--- src/rtl/mc_sreq_injector_pkg.sv ---
// Shared types and default widths for the master-side send-request injector.
// Width helpers keep derived widths consistent between the top and its users.
package mc_sreq_injector_pkg;

  localparam int MC_FIFO_DEPTH         = 32;
  localparam int MC_LOG2_FIFO_DEPTH    = 5;
  localparam int MC_DATA_LINE_WIDTH    = 40;
  localparam int MC_CONTROL_LINE_WIDTH = 0;
  localparam int MC_FLIT_W             = MC_DATA_LINE_WIDTH + MC_CONTROL_LINE_WIDTH;
  localparam int MC_CREDIT_W           = MC_LOG2_FIFO_DEPTH + 1;
  localparam int MC_FLIT_CNT_W         = 8;

  typedef enum logic {
    IDLE = 1'b0,
    PKT  = 1'b1
  } inj_state_e;

  function automatic int flit_width(input int data_w, input int ctrl_w);
    return data_w + ctrl_w;
  endfunction

  function automatic int credit_width(input int log2_depth);
    return log2_depth + 1;
  endfunction

endpackage

--- src/rtl/mc_sreq_injector_credit_counter.sv ---
// Up/down credit counter starting full at DEPTH, saturating at DEPTH with a
// sticky error flag when a return arrives while already full.
module mc_sreq_injector_credit_counter #(
  parameter int DEPTH = 32,
  parameter int CNT_W = 6
) (
  input  logic             clk,
  input  logic             rst_n,
  input  logic             i_take,
  input  logic             i_return,
  output logic [CNT_W-1:0] o_count,
  output logic             o_err
);

  localparam logic [CNT_W-1:0] FULL = CNT_W'(DEPTH);
  localparam logic [CNT_W-1:0] ONE  = CNT_W'(1);

  logic [CNT_W-1:0] count_q, count_d;
  logic             err_q, err_d;

  // A simultaneous take and return cancels out, so only the one-sided cases move the count.
  always_comb begin
    count_d = count_q;
    err_d   = err_q;
    case ({i_take, i_return})
      2'b10: begin
        if (count_q != '0) count_d = count_q - ONE;
      end
      2'b01: begin
        if (count_q == FULL) err_d = 1'b1;
        else                 count_d = count_q + ONE;
      end
      default: ;
    endcase
  end

  always_ff @(posedge clk or negedge rst_n) begin
    if (!rst_n) begin
      count_q <= FULL;
      err_q   <= 1'b0;
    end else begin
      count_q <= count_d;
      err_q   <= err_d;
    end
  end

  assign o_count = count_q;
  assign o_err   = err_q;

endmodule

--- src/rtl/mc_sreq_injector.sv ---
// Master-side request injector: accepts flits from the master core, frames packets,
// tracks downstream credits and writes the send-request FIFO one cycle after acceptance.
module mc_sreq_injector
  import mc_sreq_injector_pkg::*;
#(
  parameter  int FIFO_DEPTH         = MC_FIFO_DEPTH,
  parameter  int LOG2_FIFO_DEPTH    = MC_LOG2_FIFO_DEPTH,
  parameter  int DATA_LINE_WIDTH    = MC_DATA_LINE_WIDTH,
  parameter  int CONTROL_LINE_WIDTH = MC_CONTROL_LINE_WIDTH,
  parameter  int MAX_PKT_FLITS      = 4,
  parameter  int WORMHOLE           = 1,
  localparam int FLIT_W             = flit_width(DATA_LINE_WIDTH, CONTROL_LINE_WIDTH),
  localparam int CREDIT_W           = credit_width(LOG2_FIFO_DEPTH)
) (
  input  logic                clk,
  input  logic                rst_n,
  input  logic                i_mc_valid,
  input  logic [FLIT_W-1:0]   i_mc_bits,
  input  logic                i_mc_last,
  output logic                o_mc_ready,
  output logic [FLIT_W-1:0]   o_sreq_inbits,
  output logic                o_sreq_wen,
  input  logic                i_sreq_fifo_full,
  input  logic                i_credit_ret,
  output logic [CREDIT_W-1:0] o_credits,
  output logic                o_busy,
  output logic [15:0]         o_pkt_count,
  output logic                o_credit_err,
  output logic                o_len_err
);

  localparam logic [CREDIT_W-1:0]      MAX_PKT_CREDITS = CREDIT_W'(MAX_PKT_FLITS);
  localparam logic [MC_FLIT_CNT_W-1:0] MAX_PKT_CNT     = MC_FLIT_CNT_W'(MAX_PKT_FLITS);
  localparam logic [MC_FLIT_CNT_W-1:0] FLIT_CNT_SAT    = '1;
  localparam logic [MC_FLIT_CNT_W-1:0] FLIT_CNT_ONE    = MC_FLIT_CNT_W'(1);

  inj_state_e                state_q, state_d;
  logic [CREDIT_W-1:0]       credits;
  logic                      fire;
  logic                      credit_nz;
  logic                      start_ok;
  logic [MC_FLIT_CNT_W-1:0]  flit_cnt_q, flit_cnt_d;
  logic [MC_FLIT_CNT_W-1:0]  flit_num;
  logic                      sreq_wen_q, sreq_wen_d;
  logic [FLIT_W-1:0]         sreq_bits_q, sreq_bits_d;
  logic [15:0]               pkt_count_q, pkt_count_d;
  logic                      len_err_q, len_err_d;

  assign credit_nz = (credits != '0);
  assign start_ok  = (WORMHOLE != 0) ? credit_nz : (credits >= MAX_PKT_CREDITS);
  assign fire      = i_mc_valid & o_mc_ready;

  mc_sreq_injector_credit_counter #(
    .DEPTH (FIFO_DEPTH),
    .CNT_W (CREDIT_W)
  ) u_credit (
    .clk      (clk),
    .rst_n    (rst_n),
    .i_take   (fire),
    .i_return (i_credit_ret),
    .o_count  (credits),
    .o_err    (o_credit_err)
  );

  always_ff @(posedge clk or negedge rst_n) begin
    if (!rst_n) state_q <= IDLE;
    else        state_q <= state_d;
  end

  always_comb begin
    state_d = state_q;
    case (state_q)
      IDLE:    if (fire && !i_mc_last) state_d = PKT;
      PKT:     if (fire &&  i_mc_last) state_d = IDLE;
      default: state_d = IDLE;
    endcase
  end

  // Full-packet mode only gates the head; body flits stream as credits allow.
  always_comb begin
    o_mc_ready = 1'b0;
    o_busy     = 1'b0;
    case (state_q)
      IDLE: o_mc_ready = start_ok & ~i_sreq_fifo_full;
      PKT: begin
        o_mc_ready = credit_nz & ~i_sreq_fifo_full;
        o_busy     = 1'b1;
      end
      default: ;
    endcase
  end

  always_comb begin
    if (state_q == PKT)
      flit_num = (flit_cnt_q == FLIT_CNT_SAT) ? flit_cnt_q : flit_cnt_q + FLIT_CNT_ONE;
    else
      flit_num = FLIT_CNT_ONE;

    flit_cnt_d  = flit_cnt_q;
    sreq_wen_d  = fire;
    sreq_bits_d = fire ? i_mc_bits : sreq_bits_q;
    pkt_count_d = pkt_count_q;
    len_err_d   = len_err_q;

    if (fire) begin
      if (i_mc_last) begin
        flit_cnt_d  = '0;
        pkt_count_d = pkt_count_q + 16'd1;
      end else begin
        flit_cnt_d  = flit_num;
      end
      if ((WORMHOLE == 0) && (flit_num > MAX_PKT_CNT)) len_err_d = 1'b1;
    end
  end

  always_ff @(posedge clk or negedge rst_n) begin
    if (!rst_n) begin
      flit_cnt_q  <= '0;
      sreq_wen_q  <= 1'b0;
      sreq_bits_q <= '0;
      pkt_count_q <= '0;
      len_err_q   <= 1'b0;
    end else begin
      flit_cnt_q  <= flit_cnt_d;
      sreq_wen_q  <= sreq_wen_d;
      sreq_bits_q <= sreq_bits_d;
      pkt_count_q <= pkt_count_d;
      len_err_q   <= len_err_d;
    end
  end

  assign o_sreq_wen    = sreq_wen_q;
  assign o_sreq_inbits = sreq_bits_q;
  assign o_pkt_count   = pkt_count_q;
  assign o_len_err     = len_err_q;
  assign o_credits     = credits;

endmodule

--- config.mk ---
export PLATFORM = asap7
export DESIGN_NAME = mc_sreq_injector
export DESIGN_NICKNAME = d
export VERILOG_FILES = /design/src/rtl/mc_sreq_injector_pkg.sv /design/src/rtl/mc_sreq_injector_credit_counter.sv /design/src/rtl/mc_sreq_injector.sv
export SDC_FILE = /design/constraint.sdc
export NUM_CORES = 1
export LEC_CHECK = 0
export BUFFER_PORTS_ARGS = -buffer_cell BUFx2_ASAP7_75t_R
export CAP_MARGIN = 20
export CORE_ASPECT_RATIO = 1.2
export CORE_MARGIN = 1.2
export CORE_UTILIZATION = 47
export CORNER = BC
export DETAILED_ROUTE_END_ITERATION = 10
export PLACE_DENSITY = 0.77
export SLEW_MARGIN = 20
export SYNTH_ARGS = -nofsm -noshare
export SYNTH_HDL_FRONTEND = slang
export SYNTH_HIERARCHICAL = 1
export SYNTH_MINIMUM_KEEP_SIZE = 0
export SYNTH_SLANG_ARGS = --single-unit
export TNS_END_PERCENT = 30
--- constraint.sdc ---
# times in ps, capacitances in fF
create_clock -name clk -period 280 [get_ports clk]
set_input_delay 14 -clock clk [delete_from_list [all_inputs] [get_ports clk]]
set_output_delay 14 -clock clk [all_outputs]
set_load 1 [all_outputs]
==> results of run 1 <==
registers in the layout, summed over array words and instances, names as in the netlist:
| name | cells |
|---|---|
| o_sreq_wen | 1 |
| u_credit/o_err | 1 |
| u_credit/o_count | 6 |
| state_q | 1 |
| o_sreq_inbits | 40 |
| o_pkt_count | 16 |
per-layer routing:
layer / global-route usage [%] / routed length [µm]
M5: 3.63 / 59
M3: 17.3 / 517
M2: 17.1 / 357
M7: 0 / 0
M4: 2.34 / 78
M6: 0 / 0
kinds of logic (layout without fill, tap and decap cells):
family	count (synthesis)	count (layout)	synth area share, %
flip-flops	65	65	52.9
buffers and inverters	87	293	11.0
other	3	66	0.282
AO/OA/AOI/OAI	47	47	9.17
adder cells (fa/ha/maj)	1	1	0.438
XOR/XNOR	24	24	8.51
AND/OR/NAND/NOR	85	85	17.7
path summary, 6_finish.rpt:
path | start | cells after the start | end | slack, ps
max | u_credit/o_count[2] | 11 | u_credit/o_count[4] | 17
min | i_mc_bits[15] | 4 | o_sreq_inbits[15] | 3
max reg2reg | u_credit/o_count[2] | 11 | u_credit/o_count[4] | 17
min reg2reg | u_credit/o_err | 1 | u_credit/o_err | 39
max in group asynchronous | rst_n | 5 | o_sreq_inbits[32] | 226
min in group asynchronous | rst_n | 5 | u_credit/o_count[5] | 7
placed cells by master, fill, tap and decap left out, types with 3 or more instances in the layout:
cell and n:
BUFx2 212, INVx1 66, DFFASRHQNx1 65, TIEHIx1 65, NOR2x1 43, AO21x1 37
XNOR2x2 14, AND4x1 9, XNOR2x1 8, INVx2 6, OA21x2 6, AND3x1 6
BUFx3 6, NAND2x1 4, AND5x1 4, OR4x1 3, AND2x2 3, AO21x2 3
stage by stage:
step | hold slack (ps) | util (%) | cell area, µm²
2_1_floorplan | -11.8 | - | 49.5
3_5_place_dp | 28.9 | 61.7 | 58.6
4_1_cts | 1.10 | 69.5 | 66.0
3_3_place_gp | 28.9 | 61.7 | 58.6
6_report | 2.74 | 69.6 | 66.1
5_1_grt | 0.343 | 69.6 | 66.1
cell type report:
type                            count  share of cell area, %
Inverter                           74                   5.16
Tie cell                           66                   4.37
Sequential cell                    65                   37.3
Tap cell                           78                   3.44
Timing Repair Buffer              204                   22.6
Clock buffer                       15                   1.81
Multi-Input combinational cell    157                   25.3
power by group:
group | switching [mW] | leakage [nW] | internal (mW) | total (mW)
clock network | 0.111 | 0.761 | 0.0809 | 0.192
registers | 0.0932 | 7.68 | 0.430 | 0.524
logic | 0.233 | 23.1 | 0.294 | 0.527
total | 0.438 | 31.5 | 0.805 | 1.24
tightest hold or removal path, stage by stage:
cell    delay (ps)
BUFx2           10
BUFx2           12
BUFx2           12
AO21x1          14
==> results.cfg, run 1 <==
[floorplanning]
fp.coreArea_um2 = 95.0
die_w_um = 11.5
dieHeight_um = 13.3
start_util_pct = 49.1
ios = 113
rows = 39
die_area_um2 = 153

[cells_and_area]
fillers = 494
antenna_cells = 0
layout-drive-gt1-share_pct = 45.3
nets = 624
regArea_um2 = 24.6
area_growth_pct = 41.9
multi_input_area_um2 = 16.7
fin_cells = 659

[synth]
synth_common_cells = 68 x INVx1, 65 x DFFASRHQNx1, 43 x NOR2x1, 37 x AO21x1, 14 x XNOR2x2
ys_seq_elements = 65
yosysTopAreaCell = DFFASRHQNx1
synth_top_area_share_pct = 52.9
syn_avg_cell_area_um2 = 0.149
yosysUniqueCellTypes = 32
yosysSeqAreaShare_pct = 52.9
synth_area_um2 = 46.6
synthArstFlopShare_pct = 100
yosysMostFrequentCell = INVx1
synth.area.top_cells = DFFASRHQNx1 53%, NOR2x1 8.1%, AO21x1 6.9%
yosys_warnings = 33
synth_ff_type = DFFASRHQNx1
synthCells = 312

[cts]
clkTransAtPathRegs_ps = 23
numCtsBuffers = 9
ctsResizeCount = 0
clk_path_buf_depth = 2
cts.sinks = 65
postCtsSetupRepairBufs = 0
htreeDepth = 3
cts_tree = built
clock_latency_ps = 45
hold_buffers = 86
cts-root-buf = BUFx2

[sta]
fin_setup_tns_ps = 0
fin_skew_ps = 4.15
period_minus_slack_ps = 263
setup_viol = 0
slew_viol_final = 0
maxSlewHeadroom_pct = 49.1
fmax_ghz = 3.81
final-hold-violation-count = 0
worstMarginPinSlew_ps = 163
rsz0062_at_grt = no
setup_ws_ps = 17.5
fin_crit_sh_pct = 93.8

[hold_path]
hold_class = input pin to flop

[setup_path]
crit_path_top_delay_cell = DFFASRHQNx1
cpPeakStageDelay_ps = 55
cp-end-kind = flop
cp.required_ps = 312
critPathTopFamily = simple AND/OR/NAND/NOR gates
crit_chain = INVx2, OR4x1, OA211x2, INVx5, NAND2x2, INVx2, FAx1, INVx1, AND4x2, OA21x2, XNOR2x1
critPathKind = flop to flop
critPathMaxFanout = 6
critPathArrivalTime_ps = 295
worst_path_most_repeated_cell = INVx2
crit_buf_inv = 4
start_kind = flop

[placed_design]
place_congestion = 0.510
place.detailed.hpwl_um = 682
dpl.cell_count = 557
io_buffers = 111
place_ws_ps = 20.6

[route]
drc = 0
wire_per_inst_um = 1.54
ant_nets = 0
wl_um = 1010
firstDrtPassIters = 3
vias_per_cell = 5.45
drt_iter0_drc = 74
vias = 3590

[power]
p_per_area_nw_per_um2 = 18800
total_power_mw = 1.24
vdd_drop_max_v = 0.00805
p_leak_nw = 31.5

[global_route]
grt_pass1_vias = 3598
grt_use_total_pct = 8.25
grt_max_degree = 62
grt_pass1_wl_um = 1660
globalRouteOverflowTotal = 0

[run]
maxCapViolations = 0

[outcome]
run_status = completed
Power figures use the tool's default switching activity.
==> run 2, diff against run 1 <==
Settings changed: REMOVE_ABC_BUFFERS set to 1.
==> run 2 against run 1 <==
Against the previous run: global-route usage down 0.18 points; power grew 2.2%; clock power rose by 9%; sequential power about the same; clock skew decreased by 0.34 ps; critical path type unchanged; largest cell class unchanged.
==> results.cfg, run 2 (synthesized netlist as in run 1, its figures left out) <==
[route]
routed.top_layer = M5
vias_per_cell = 5.54
wl_m2_um = 350
vias = 3690
wl_um = 1000
dr_wl_m3_um = 485
wire_per_inst_um = 1.51
m4RoutedLength_um = 92
drt_iter0_drc = 158
drc = 0
firstDrtPassIters = 4
ant_nets = 0

[cells_and_area]
fillers = 494
antenna_cells = 0
largest_register_ffs = 40
nets = 630
layout-drive-gt1-share_pct = 45.4
final_cell_mix = 215 x BUFx2, 68 x INVx1, 65 x DFFASRHQNx1, 65 x TIEHIx1, 43 x NOR2x1
area_growth_pct = 43.0
layout_commonest_cell = BUFx2

[placed_design]
place_congestion = 0.536
io_buffers = 111
place.detailed.hpwl_um = 672

[setup_path]
r2r-start = u_credit/o_count[2]
cp.required_ps = 313
reg2reg_to = u_credit/o_count[4]
critPathMaxFanout = 6
critPathKind = flop to flop
critPathArrivalTime_ps = 306
cp-end-kind = flop
crit_end = u_credit/o_count[4]
r2r_cells = 11
reg2reg_slack_ps = 8
start_kind = flop
startpoint = u_credit/o_count[2]

[sta]
worstMarginPinSlew_ps = 157
period_minus_slack_ps = 272
fmax_ghz = 3.67
holdWs_ps = 2.48
fin_skew_ps = 3.81
fin_crit_sh_pct = 97.3
final-hold-violation-count = 0
slew_viol_final = 0
setup_viol = 0
fin_setup_tns_ps = 0
maxSlewHeadroom_pct = 51.0

[cts]
clkTransAtPathRegs_ps = 24
ctsResizeCount = 0
cts_tree = built
clock_latency_ps = 45
numCtsBuffers = 9
cts.sinks = 65
cts-root-buf = BUFx2
htreeDepth = 3
clk_path_buf_depth = 2

[power]
p_per_area_nw_per_um2 = 19100
p_leak_nw = 31.8
vdd_drop_max_v = 0.00518

[floorplanning]
fp.coreArea_um2 = 95.0
start_util_pct = 49.1
die_w_um = 11.5
rows = 39
die_area_um2 = 153
ios = 113
dieHeight_um = 13.3

[global_route]
grt_max_degree = 55
grt_use_total_pct = 8.07
grt_pass1_vias = 3597
globalRouteOverflowTotal = 0
grt_pass1_wl_um = 1630

[hold_path]
hold_class = input pin to flop
holdPathStages = 4

[run]
maxCapViolations = 0

[outcome]
run_status = completed
[run 2: changes by cell type in the layout (fill, tap and decap cells not counted), sizes merged]
cell and delta:
BUF +5, INV +2
[run 2: worst min path at each step]
stage / startpoint / end / slack (ps)
3_3_place_gp: i_mc_bits[11] / o_sreq_inbits[11] / 29
4_1_cts: i_mc_last / o_pkt_count[3] / 0.3
6_report: i_mc_bits[9] / o_sreq_inbits[9] / 2
3_5_place_dp: i_mc_bits[29] / o_sreq_inbits[29] / 29
2_1_floorplan: rst_n / u_credit/o_count[5] / -12
5_1_grt: i_mc_bits[9] / o_sreq_inbits[9] / -0.4
[run 2: final cells by class]
cell class | count | area (µm²) | share of cell area [%]
clock inverter | 2 | 0.146 | 0.219
multi-input combinational | 157 | 16.7 | 25.0
timing repair buffer | 210 | 15.5 | 23.2
clock buffer | 14 | 1.18 | 1.77
tap | 78 | 2.27 | 3.41
inverter | 74 | 3.34 | 5.01
sequential | 65 | 24.6 | 37.0
tie | 66 | 2.89 | 4.33
[run 2: worst max-delay path, cell delays in order, from the launching register on]
cell	delay, ps
DFFASRHQNx1	55
INVx2	12
OR4x1	27
OA211x2	31
INVx1	13
NAND2x1	16
INVx1	14
FAx1	18
INVx1	15
AND4x2	27
OA21x2	17
XNOR2x1	15
[run 2: timing repair]
item                       in CTS  in global routing
setup endpoints to repair       0                  1
hold endpoints to repair       82                  9
setup buffers                   0                  2
hold buffers                   82                  9
[run 2: per-stage QoR]
step	power, mW	instance area, µm²	cells	setup WS [ps]	util, %
CTS	1.26	65.8	655	5.96	69.3
global placement	1.02	58.5	557	14.7	61.6
floorplan	0.863	47.5	362	-96.4	-
global route	1.32	66.6	666	-0.625	70.2
finish	1.27	66.6	666	7.54	70.2
detailed placement	1.03	58.5	557	7.41	61.6
[run 2: metal layers]
layer / up-vias / track usage (%)
M1: 1418 / -
M2: 1958 / 16.5
M3: 245 / 16.0
M4: 69 / 2.34
M5: 0 / 4.99
M6: 0 / 0
M7: - / 0
[run 2: where the power goes]
group | switching, mW | total [mW] | internal, mW
registers | 0.0932 | 0.523 | 0.430
clock network | 0.122 | 0.210 | 0.0882
logic | 0.236 | 0.537 | 0.301
total | 0.451 | 1.27 | 0.820
==> run 3, diff against run 2 <==
Settings changed: ABC_AREA set to 1, CORE_UTILIZATION 47 to 49, PLACE_DENSITY 0.77 to 0.79.
==> run 3 against run 2 <==
Against the previous run: clock power up 50%; critical path type unchanged; largest power group unchanged; cell count up 9.0%; global-route usage rose by 1.0 points.
==> results.cfg, run 3 <==
[outcome]
run_status = completed

[cells_and_area]
area_growth_pct = 39.5
multi_input_area_um2 = 23.5
regArea_um2 = 24.6
final_util_pct = 71.0
layout-drive-gt1-share_pct = 54.3
fillers = 547
design_area_um2 = 74.3
antenna_cells = 0
final_cell_mix = 197 x BUFx2, 67 x INVx1, 65 x DFFASRHQNx1, 65 x TIEHIx1, 47 x AND2x2
layout_commonest_cell = BUFx2
nets = 686
largest_register_ffs = 40

[synth]
synth_top_area_share_pct = 46.3
yosysTopAreaCell = DFFASRHQNx1
synth_ff_type = DFFASRHQNx1
synthAdderAreaFrac_pct = 0.383
synthCells = 370
synth_common_cells = 67 x INVx1, 65 x DFFASRHQNx1, 47 x AND2x2, 34 x AO21x2, 25 x NOR2x1
syn_avg_cell_area_um2 = 0.144
synth_area_um2 = 53.2
synth_comb_area_leader = simple AND/OR/NAND/NOR gates
yosysUniqueCellTypes = 30
yosys_warnings = 33
ys_seq_elements = 65
synth.area.top_cells = DFFASRHQNx1 46%, AND2x2 7.7%, AO21x2 6.5%
yosys.area_share.simple_pct = 22.9
synth_compound_area_share_pct = 15.4
yosysMostFrequentCell = INVx1
synthArstFlopShare_pct = 100
synth-xor-area-share_pct = 5.45
yosysSeqAreaShare_pct = 46.3

[sta]
setup_ws_ps = 17.5
rsz0062_at_grt = no
holdWs_ps = 3.48
fin_setup_tns_ps = 0
period_minus_slack_ps = 263
setup_viol = 0
fin_crit_sh_pct = 93.8
slew_viol_final = 0
fmax_ghz = 3.81
worstMarginPinSlew_ps = 102
maxSlewHeadroom_pct = 68.2
final-hold-violation-count = 0
fin_skew_ps = 2.96

[floorplanning]
die_area_um2 = 165
start_util_pct = 50.9
rows = 41
ios = 113
die_w_um = 11.9
fp.coreArea_um2 = 105
dieHeight_um = 13.8

[hold_path]
min_to = o_sreq_inbits[23]
hold_class = input pin to flop
holdPathStages = 4
hp-start = i_mc_bits[23]

[setup_path]
cpPeakStageDelay_ps = 44
critPathMaxFanout = 11
start_kind = flop
critPathKind = flop to flop
cp-end-kind = flop
reg2reg_slack_ps = 17
r2r-start = u_credit/o_count[3]
critPathArrivalTime_ps = 295
reg2reg_to = u_credit/o_count[2]
cp.required_ps = 312
crit_chain = INVx1, NOR2x2, NAND3x2, NAND3x2, INVx1, NOR2x2, AND3x1, NAND2x1, OAI21x1, NAND2x1, OA21x2
crit_path_top_delay_cell = DFFASRHQNx1
crit_buf_inv = 2
critPathTopFamily = simple AND/OR/NAND/NOR gates
r2r_cells = 11

[power]
vdd_drop_max_v = 0.00842
p_leak_nw = 37.8
p_per_area_nw_per_um2 = 18000

[route]
vias = 4114
drt_iter0_drc = 78
m4RoutedLength_um = 123
firstDrtPassIters = 3
wl_m2_um = 367
ant_nets = 0
drc = 0
dr_wl_m3_um = 643
wire_per_inst_um = 1.64
vias_per_cell = 5.67
wl_um = 1190

[global_route]
grt_pass1_vias = 4067
globalRouteOverflowTotal = 0
grt_max_degree = 48
grt_use_total_pct = 9.10
grt_pass1_wl_um = 1920

[cts]
cts.sinks = 65
clock_latency_ps = 46
htreeDepth = 3
clkTransAtPathRegs_ps = 17
numCtsBuffers = 9
cts-root-buf = BUFx4
postCtsSetupRepairBufs = 0
clk_path_buf_depth = 2
cts_tree = built

[placed_design]
place_congestion = 0.544
place_ws_ps = 20.8
place.detailed.hpwl_um = 848
io_buffers = 111
dpl-instance-area_um2 = 65.9

[run]
maxCapViolations = 0
## run 3: layout make-up
type / instances / area share (%)
multi-input combinational: 216 / 31.7
timing repair buffer: 208 / 20.7
inverter: 73 / 4.48
sequential: 65 / 33.2
tap: 82 / 3.22
clock buffer: 16 / 2.91
tie: 66 / 3.89
## run 3: worst max path at each step
stage | start | end | cells past startpoint
finish | u_credit/o_count[3] | u_credit/o_count[2] | 11
floorplan | u_credit/o_count[2] | u_credit/o_count[1] | 11
CTS | u_credit/o_count[0] | u_credit/o_count[3] | 10
detailed placement | u_credit/o_count[0] | u_credit/o_count[3] | 10
global route | u_credit/o_count[0] | u_credit/o_count[3] | 11
global placement | u_credit/o_count[0] | u_credit/o_count[3] | 10
## run 3: power by group
group / internal (mW) / switching (mW)
Sequential: 0.377 / 0.0453
Clock: 0.192 / 0.122
Combinational: 0.301 / 0.296
Total: 0.870 / 0.464
## run 3: repair_timing
item	4_1_cts	5_1_grt
gates resized for setup	0	0
hold buffers	85	0
endpoints found under the hold margin	61	0
## run 3: cell families (layout without fill, tap and decap cells)
| group | Yosys count | count (layout) |
|---|---|---|
| AOI/OAI and AO/OA | 77 | 77 |
| xor gates and xnor gates | 18 | 18 |
| adders and majority gates | 1 | 1 |
| buffers and inverters | 86 | 297 |
| DFF | 65 | 65 |
| other | 3 | 66 |
| and+or+nand+nor | 120 | 120 |
## run 3: tightest hold or removal path, cell delays in order
cell    delay, ps
BUFx2          11
BUFx2          12
BUFx2          12
AO21x1         15
## run 3: metal layers
| layer | vias to the layer above | part of all wire [%] | global-route usage, % |
|---|---|---|---|
| M7 | - | 0 | 0 |
| M6 | 0 | 0 | 0 |
| M5 | 0 | 4.7 | 3.02 |
| M4 | 73 | 10 | 4.14 |
| M3 | 270 | 54 | 19.7 |
| M2 | 2190 | 31 | 17.5 |
| M1 | 1581 | - | - |
## run 3: through the flow
stage	cells	power [mW]
after floorplan	420	0.837
after global placement	625	0.993
after detailed placement	625	1.00
after CTS	726	1.34
after global routing	726	1.38
final	726	1.33
